## config.mk

```make
export PLATFORM = ihp-sg13g2
export DESIGN_NAME = custom_unsort
export DESIGN_NICKNAME = d
export VERILOG_FILES = /design/src/rtl/custom_sort_pkg.sv /design/src/rtl/custom_unsort_buf.sv /design/src/rtl/custom_unsort.sv
export SDC_FILE = /design/constraint.sdc
export NUM_CORES = 1
export LEC_CHECK = 0
export BUFFER_PORTS_ARGS = -buffer_cell sg13g2_buf_4
export CORE_AREA = 20 20 118 121
export DETAILED_ROUTE_END_ITERATION = 6
export DIE_AREA = 0 0 138 141
export GPL_ROUTABILITY_DRIVEN = 0
export GPL_TIMING_DRIVEN = 0
export PLACE_DENSITY = 0.87
export SYNTH_ARGS = -nofsm -noshare
export SYNTH_HDL_FRONTEND = slang
export SYNTH_SLANG_ARGS = --single-unit
```

## constraint.sdc

```tcl
create_clock -name clk -period 3.1 [get_ports clk]
set_input_delay 0.465 -clock clk [delete_from_list [all_inputs] [get_ports clk]]
set_output_delay 0.465 -clock clk [all_outputs]
set_load 0.01 [all_outputs]
```

## src/rtl/custom_sort_pkg.sv

```systemverilog
// Shared types for the sort/unsort datapath: FSM states, index width, frame beat.
// Consumed by custom_unsort (optional build macro: CUSTOM_UNSORT_ORDER_CHECK_EN).
package custom_sort_pkg;

    typedef enum logic [0:0] {
        ST_FILL  = 1'b0,
        ST_DRAIN = 1'b1
    } state_e;

    function automatic int idx_width(input int n);
        return (n <= 2) ? 1 : $clog2(n);
    endfunction

    localparam int WIDTH    = 8;
    localparam int DEF_N    = 6;
    localparam int DEF_IDXW = idx_width(DEF_N);

    typedef struct packed {
        logic [WIDTH-1:0]    data;
        logic [DEF_IDXW-1:0] idx;
    } beat_t;

endpackage

```

## src/rtl/custom_unsort_buf.sv

```systemverilog
// Scatter buffer: N slots plus occupancy, write-once per frame, zero-fill reads.
// Writes to occupied or out-of-range slots report a miss and are ignored.
module custom_unsort_buf
    import custom_sort_pkg::*;
#(
    parameter int N     = 6,
    parameter int WIDTH = 8,
    parameter int IDXW  = 3
) (
    input  logic             clk,
    input  logic             rst_n,
    input  logic             clr_i,
    input  logic             wr_en_i,
    input  logic [IDXW-1:0]  wr_idx_i,
    input  logic [WIDTH-1:0] wr_data_i,
    output logic             wr_hit_o,
    input  logic [IDXW-1:0]  rd_idx_i,
    output logic [WIDTH-1:0] rd_data_o
);

    logic [WIDTH-1:0] mem_q [N];
    logic [N-1:0]     occ_q;

    // Index values >= N match no slot, so they miss naturally.
    always_comb begin
        wr_hit_o = 1'b0;
        for (int i = 0; i < N; i++) begin
            if (wr_idx_i == IDXW'(i)) begin
                wr_hit_o = !occ_q[i];
            end
        end
    end

    always_comb begin
        rd_data_o = '0;
        for (int i = 0; i < N; i++) begin
            if (rd_idx_i == IDXW'(i) && occ_q[i]) begin
                rd_data_o = mem_q[i];
            end
        end
    end

    always_ff @(posedge clk) begin
        if (!rst_n || clr_i) begin
            occ_q <= '0;
        end else if (wr_en_i && wr_hit_o) begin
            for (int i = 0; i < N; i++) begin
                if (wr_idx_i == IDXW'(i)) begin
                    mem_q[i] <= wr_data_i;
                    occ_q[i] <= 1'b1;
                end
            end
        end
    end

endmodule

```

## src/rtl/custom_unsort.sv

```systemverilog
// Streaming un-sorter: scatters a sorted frame by original index, drains in order.
// Build macro CUSTOM_UNSORT_ORDER_CHECK_EN adds the order_err input-order monitor.
module custom_unsort
    import custom_sort_pkg::*;
#(
    parameter  int N     = 6,
    parameter  int WIDTH = 8,
    localparam int IDXW  = idx_width(N)
) (
    input  logic             clk,
    input  logic             rst_n,
    input  logic             in_valid,
    output logic             in_ready,
    input  logic [WIDTH-1:0] in_data,
    input  logic [IDXW-1:0]  in_idx,
    output logic             out_valid,
    input  logic             out_ready,
    output logic [WIDTH-1:0] out_data,
    output logic [IDXW-1:0]  out_idx,
    output logic             out_last,
`ifdef CUSTOM_UNSORT_ORDER_CHECK_EN
    output logic             order_err,
`endif
    output logic             dup_err
);

    localparam int CW = IDXW + 1;

    state_e           state_q;
    logic [CW-1:0]    in_cnt_q;
    logic [CW-1:0]    rd_ptr_q;
    logic             dup_err_q;
    logic             drain;
    logic             in_hs;
    logic             out_hs;
    logic             last;
    logic             wr_hit;
    logic [WIDTH-1:0] rd_data;

    assign drain  = (state_q == ST_DRAIN);
    assign last   = drain && (rd_ptr_q == CW'(N - 1));
    assign in_hs  = in_valid && !drain;
    assign out_hs = drain && out_ready;

    assign in_ready  = !drain;
    assign out_valid = drain;
    assign out_idx   = drain ? rd_ptr_q[IDXW-1:0] : '0;
    assign out_data  = drain ? rd_data : '0;
    assign out_last  = last;
    assign dup_err   = dup_err_q;

    custom_unsort_buf #(
        .N     (N),
        .WIDTH (WIDTH),
        .IDXW  (IDXW)
    ) u_buf (
        .clk       (clk),
        .rst_n     (rst_n),
        .clr_i     (out_hs && last),
        .wr_en_i   (in_hs),
        .wr_idx_i  (in_idx),
        .wr_data_i (in_data),
        .wr_hit_o  (wr_hit),
        .rd_idx_i  (rd_ptr_q[IDXW-1:0]),
        .rd_data_o (rd_data)
    );

    always_ff @(posedge clk) begin
        if (!rst_n) begin
            state_q   <= ST_FILL;
            in_cnt_q  <= '0;
            rd_ptr_q  <= '0;
            dup_err_q <= 1'b0;
        end else begin
            unique case (state_q)
                ST_FILL: begin
                    if (in_hs) begin
                        if (!wr_hit) begin
                            dup_err_q <= 1'b1;
                        end
                        if (in_cnt_q == CW'(N - 1)) begin
                            in_cnt_q <= '0;
                            state_q  <= ST_DRAIN;
                        end else begin
                            in_cnt_q <= in_cnt_q + 1'b1;
                        end
                    end
                end
                ST_DRAIN: begin
                    if (out_hs) begin
                        if (last) begin
                            state_q   <= ST_FILL;
                            rd_ptr_q  <= '0;
                            dup_err_q <= 1'b0;
                        end else begin
                            rd_ptr_q <= rd_ptr_q + 1'b1;
                        end
                    end
                end
                default: state_q <= ST_FILL;
            endcase
        end
    end

`ifdef CUSTOM_UNSORT_ORDER_CHECK_EN
    logic [WIDTH-1:0] prev_q;
    logic             order_err_q;

    assign order_err = order_err_q;

    // The first beat of a frame has no predecessor to compare with.
    always_ff @(posedge clk) begin
        if (!rst_n) begin
            prev_q      <= '0;
            order_err_q <= 1'b0;
        end else if (in_hs) begin
            prev_q <= in_data;
            if (in_cnt_q != '0 && in_data < prev_q) begin
                order_err_q <= 1'b1;
            end
        end else if (out_hs && last) begin
            order_err_q <= 1'b0;
        end
    end
`endif

endmodule

```

==> results of run 1 <==
==> cells in the final DEF (no fill, tap or decap), types with 8 or more instances in the layout <==
cell | synthesis | routed
mux2_1 | 40 | 40
tiehi | 1 | 64
inv_1 | 41 | 41
nor2_1 | 12 | 12
buf_4 | 1 | 31
buf_1 | 11 | 28
a22oi_1 | 17 | 17
nand2_1 | 19 | 19
nor4_1 | 8 | 8
dfrbpq_1 | 64 | 64
o21ai_1 | 14 | 14
buf_8 | 0 | 16
a21oi_1 | 14 | 14
nor3_1 | 36 | 36
and2_1 | 12 | 12
nor2b_1 | 12 | 12
==> cell families after synthesis <==
logic type	after synthesis	share of synthesized area, %
AO/OA/AOI/OAI	50	8.37
XOR/XNOR	4	0.965
buffers and inverters	57	5.88
flip-flops	64	52.1
multiplexers	42	13.3
other	1	0.121
AND/OR/NAND/NOR	128	19.3
==> power by group <==
part | internal (mW) | switching, mW
clock | 0.388 | 0.220
sequential | 1.31 | 0.0575
combinational | 0.0916 | 0.0820
total | 1.79 | 0.359
==> metrics by stage <==
step / util [%] / setup slack [ns] / cells / power, mW
after floorplan: - / 1.69 / 409 / 1.48
after global placement: 72.0 / 1.34 / 438 / 1.53
after detailed placement: 73.3 / 1.14 / 455 / 1.55
after CTS: 77.4 / 0.764 / 472 / 2.15
after global routing: 77.4 / 0.587 / 472 / 2.21
final: 77.4 / 0.778 / 472 / 2.15
==> per-layer routing <==
layer | routed length [µm] | vias to the layer above | global-route usage [%]
Metal5 | 2 | - | 0
Metal4 | 709 | 2 | 0.0738
Metal3 | 4680 | 137 | 12.0
Metal2 | 6170 | 1255 | 24.0
Metal1 | - | 1434 | -
==> final cells by class <==
type,instances,area [µm²]
inverters,41,223
fillers,394,2160
repair buffers,46,544
flip-flops and latches,64,3140
clock buffers,17,392
multi-input cells,224,2520
plain buffers,16,131
tie cells,64,464
==> worst paths after layout <==
path                       endpoint  cells past startpoint
setup / recovery        out_data[0]                      7
hold / removal          rd_ptr_q[2]                      2
setup reg to reg  u_buf.mem_q[3][3]                      8
hold reg to reg             dup_err                      2
==> flip-flops by register name, indices dropped and copies added (netlist names) <==
name	cells
dup_err	1
rd_ptr_q	4
u_buf.mem_q	48
u_buf.occ_q	6
out_valid	1
in_cnt_q	4
==> impl_results.md, run 1 <==
- Status: finished, violations left
- Failing checks: fanout limit
- Setup Buffers After CTS: 0
- Minimum clock period after layout: 2.32 ns
- Crit. End Element: output port
- P_leak: approximately 190 nW
- Core area: between 9000 and 10000 µm²
- Remaining global-route overflow: 0
- DRC: 0
- Clock sinks: 64
- Die area: 19500 µm²
- Total wire length: about 12000 µm
- Max incr delay on CP: about 0.47 ns
- Post-Syn Area: approximately 6000 µm²
- Yosys top cell area share: 52.1%
- Max Buffers Root-to-Sink: 2
- Final Cell Area: roughly 7400 µm²
- Area Overhead vs Synth: 23.1%
- Setup CP Type: reg2out
- CP Data Arrival Time: 1.86 ns
- Synth Instances: between 300 and 400
- Synth cell count leaders: dfrbpq_1, inv_1, mux2_1
- Setup crit start: rd_ptr_q[1]
- Routed length per placed instance: between 20 and 25 µm
- Power Density: roughly 290 nW/µm²
- Via count: between 2000 and 3000
- Initial antenna violation count: 0
- Fraction of layout cells with a size suffix above 1: a little under an eighth
- Hold/Removal Path Class: in2reg
- IO Port Bufs: 29
- Mean Syn Cell Area: around 17 µm²
- Hpwl dp: around 9100 µm
- Final slew viol count: 0
- Top FF cell, synth: dfrbpq_1
- Area leader, netlist: dfrbpq_1
- Critical R2R Launch: out_valid
- Initial core utilization: ~63%
- Global-route wire length before repair: around 18000 µm
- # IOs: 30
- Clock-pin slew on the worst setup and hold paths: 0.03 ns
- Count leader, synth: dfrbpq_1
- Iteration-0 DRC Markers: 231
- Die Y-Extent: 141 µm
- Post-synthesis sequential area ratio: around 52%
- Setup_tns: 0 ns
- YS warnings: 1
- Yosys cell types: 30
- RSZ-0062 raised after global routing: false
- Tapcell Cnt: 0
- Fmax: between 400 and 500 MHz
- Nets: ~490
- CTS tree: built
- Hold Crit Start: rst_n
- CTS H-tree lvls: 4
- Worst skew pair latency: approximately 0.33 ns
- Worst-Margin Slew: between 0.5 and 0.6 ns
- Cell Rows: 26
- Max-fanout violation count: 1
- Vias in the first global route: between 2000 and 3000
- Fin crit share: between 70% and 80%
- Cell types occupying the most area after synthesis: dfrbpq_1, mux2_1, nor3_1
- Drt first pass iters: 5
- Top delay family on crit path: simple AND/OR/NAND/NOR gates
- TritonCTS Buffers: 17
- Clock Tree Root: buf_4
- Routed Antenna Nets: 0
- CP max-delay cell: nor3_1
- Final Skew: 0.00274 ns
- Die X: around 140 µm
- DR vias/cell: roughly 6.0
- Worst slew margin: 77.1%
- Worst Path Max Fanout: 8
- DP Area: around 7000 µm²
- Max cap viols: 0
- Cell Chain, Critical Path: buf_2 > buf_1 > nand2_1 > nor3_1 > a22oi_1 > a21oi_1 > buf_4
- Startpoint types: register
- Flop-to-flop setup slack: between 1.5 and 2 ns
- Post-CTS Hold Buffers: 0
- CP Buf/Inv Count: 3
- Post-cts sizing count: 0
- Tot GR Track Use: 8.61%
- Final setup vio count: 0
- Worst Path Required: between 2 and 3 ns
- VDD IR max: 0.00296 V
- Largest net degree at the start of global routing: 17
- Flops & latches, synth: 64
- Final Hold Violating Endpoints: 0
- # diodes: 0
- Hold_ws: 0.301 ns
No activity file was read; power rests on OpenSTA's default activity.
==> run 2, diff against run 1 <==
ABC_AREA = 1   (was not set)
CORE_AREA = 20 20 124 127   (was 20 20 118 121)
DIE_AREA = 0 0 144 147   (was 0 0 138 141)
PLACE_DENSITY = 0.8   (was 0.87)
clock period = 2.25 ns   (was 3.1 ns; I/O delays follow)
==> impl_results.md, run 2 <==
- Iteration-0 DRC Markers: 236 (+2.2%)
- Setup CP Type: reg2out
- Sequential cell area: 3140 µm² (unchanged)
- Routed length per placed instance: 24.2 µm (-1.2%)
- Total chip power: 2.98 mW (+39%)
- Final Hold Violating Endpoints: 0 (unchanged)
- Hold/Removal Path Class: in2reg
- Clock-pin slew on the worst setup and hold paths: 0.03 ns (about the same)
- Worst Path Max Fanout: 7 (-1)
- Drt first pass iters: 4 (-1)
- Die X: 144 µm (+4.3%)
- # IOs: 30 (unchanged)
- Final Cell Area: 7640 µm² (+3.0%)
- Post-cts sizing count: 0 (unchanged)
- Synth Instances: 411 (+19%)
- CTS tree: built
- Startpoint types: register
- Synth cell count leaders: nand2_1, dfrbpq_1, nand4_1
- Total wire length: 13200 µm (+14%)
- Most frequent cells in the layout: nand2_1, dfrbpq_1, tiehi, nand4_1, buf_4
- Fraction of layout cells with a size suffix above 1: 16.3% (+4.9 points)
- Setup Buffers After CTS: 0 (unchanged)
- TritonCTS Buffers: 17 (unchanged)
- Post-synthesis sequential area ratio: 50.7% (-1.3 points)
- Number of flip-flops in the largest register: 48 (unchanged)
- DR vias/cell: 6.05 (+1.0%)
- Filler cells: 499 (+27%)
- DRC: 0 (unchanged)
- YS warnings: 1 (unchanged)
- Post-Syn Area: 6180 µm² (+2.7%)
- Most common cell after layout, fill and taps aside: nand2_1
- Core area: 10600 µm² (+10%)
- Yosys top cell area share: 50.7% (-1.3 points)
- Clock Tree Root: buf_4
- Failing checks: fanout limit
- Vias in the first global route: 3227 (+12%)
- IO Port Bufs: 29 (unchanged)
- Routed Antenna Nets: 0 (unchanged)
- Final slew viol count: 0 (unchanged)
- Worst skew pair latency: 0.33 ns (about the same)
- Initial core utilization: 58.4% (-4.5 points)
- VDD IR max: 0.00563 V (+90%)
- Largest Register: u_buf.mem_q
- Flops & latches, synth: 64 (unchanged)
- Nets: 563 (+15%)
- # diodes: 0 (unchanged)
- Tot GR Track Use: 8.92% (+0.31 points)
- Max-fanout violation count: 1 (unchanged)
- Count leader, synth: nand2_1
- Mean Syn Cell Area: 15.0 µm² (-14%)
- Yosys cell types: 25 (-17%)
- Max Buffers Root-to-Sink: 2 (unchanged)
- CTS H-tree lvls: 4 (unchanged)
- Minimum clock period after layout: between 2 and 2.5 ns
- Tapcell Cnt: 0 (unchanged)
- Setup_tns: 0 ns (unchanged)
- Cell types occupying the most area after synthesis: dfrbpq_1, nand2_1, nand4_1
- Via count: 3305 (+17%)
- RSZ-0062 raised after global routing: false
- Die Y-Extent: 147 µm (+4.3%)
- DP Area: 7250 µm² (+3.2%)
- Remaining global-route overflow: 0 (unchanged)
- Worst slew margin: 79.5% (+2.4 points)
- Post-CTS Hold Buffers: 0 (unchanged)
- P_leak: 228 nW (+23%)
- Top FF cell, synth: dfrbpq_1
- Fmax: about 490 MHz
- Hpwl dp: 9970 µm (+9.9%)
- Clock sinks: 64 (unchanged)
- Worst Path Required: 1.91 ns (-0.72 ns)
- Fin crit share: around 90%
- Final Skew: 0.00352 ns (+0.000782 ns)
- Final setup vio count: 0 (unchanged)
- Area leader, netlist: dfrbpq_1
- Max cap viols: 0 (unchanged)
- Crit. End Element: output port
- Power Density: 390 nW/µm² (+35%)
- Cell Rows: 27 (+3.8%)
- Global-route wire length before repair: 20900 µm (+14%)
- Worst-Margin Slew: 0.513 ns (-0.0603 ns)
- Largest net degree at the start of global routing: 17 (unchanged)
- Regs by FF count: u_buf.mem_q (48), u_buf.occ_q (6)
- Area Overhead vs Synth: 23.6%
- CP Data Arrival Time: 1.69 ns (-0.17 ns)
- Initial antenna violation count: 0 (unchanged)
- Area occupied by multi-input gates: 2620 µm² (+4.0%)
- Status: finished, violations left
- Die area: 21200 µm² (+8.8%)
run 2: cell count changes in the layout (fill, tap and decap cells not counted), moves of 6 or more:
cell,before,now
nand4_1,4,50
and2_1,12,2
inv_1,41,30
nand2_2,0,18
nand2b_1,6,0
nand2_1,19,122
or2_1,6,0
nand3_1,5,20
nor3_1,36,9
a22oi_1,17,9
mux2_1,40,0
nor2_1,12,18
run 2: logic make-up after synthesis:
logic type | after synthesis | synth area share [%]
flip-flops | 64 | 50.7
buffers and inverters | 51 | 6.69
other | 1 | 0.117
AO/OA/AOI/OAI | 30 | 4.72
AND/OR/NAND/NOR | 263 | 37.3
XOR/XNOR | 2 | 0.470
run 2: per-layer routing:
metal / wire (µm) / global-route usage [%] / vias up
Metal2: 6510 / 22.8 / 1468
Metal5: 56 / 0 / -
Metal4: 1150 / 0.465 / 8
Metal1: - / - / 1654
Metal3: 5490 / 13.7 / 175
run 2: metrics by stage:
| step | cells | setup WS [ns] | util [%] | hold WS, ns |
|---|---|---|---|---|
| after floorplan | 474 | 1.03 | - | 0.264 |
| after global placement | 503 | 0.591 | 66.7 | 0.273 |
| after detailed placement | 529 | 0.198 | 68.5 | 0.279 |
| after CTS | 546 | 0.208 | 72.2 | 0.159 |
| after global routing | 546 | 0.0537 | 72.2 | 0.151 |
| final | 546 | 0.227 | 72.2 | 0.171 |
run 2: power by group:
part	switching, mW	total, mW	internal [mW]
registers	0.0682	1.87	1.81
logic	0.145	0.260	0.115
clock network	0.311	0.845	0.535
run 2: final timing paths:
kind              cells past startpoint  slack [ns]               from           endpoint
setup / recovery                      7        0.23        rd_ptr_q[1]        out_data[3]
hold / removal                        3        0.17              rst_n        rd_ptr_q[0]
setup reg to reg                     13        0.34        rd_ptr_q[0]  u_buf.mem_q[4][7]
hold reg to reg                       2        0.29  u_buf.mem_q[1][2]  u_buf.mem_q[1][2]
run 2: worst max-delay path, stage by stage, from the launching register on:
cell and delay (ns):
dfrbpq_1 0.24, inv_1 0.09, nand2_1 0.12, nor3_1 0.41, a22oi_1 0.16, and2_1 0.10, a21oi_1 0.09, buf_4 0.13
run 2: final cells by class:
class	instances	share of cell area (%)
multi-input cells	295	34.3
flip-flops and latches	64	41.0
plain buffers	21	3.28
inverters	30	2.14
tie cells	64	6.08
repair buffers	55	7.98
clock buffers	17	5.13
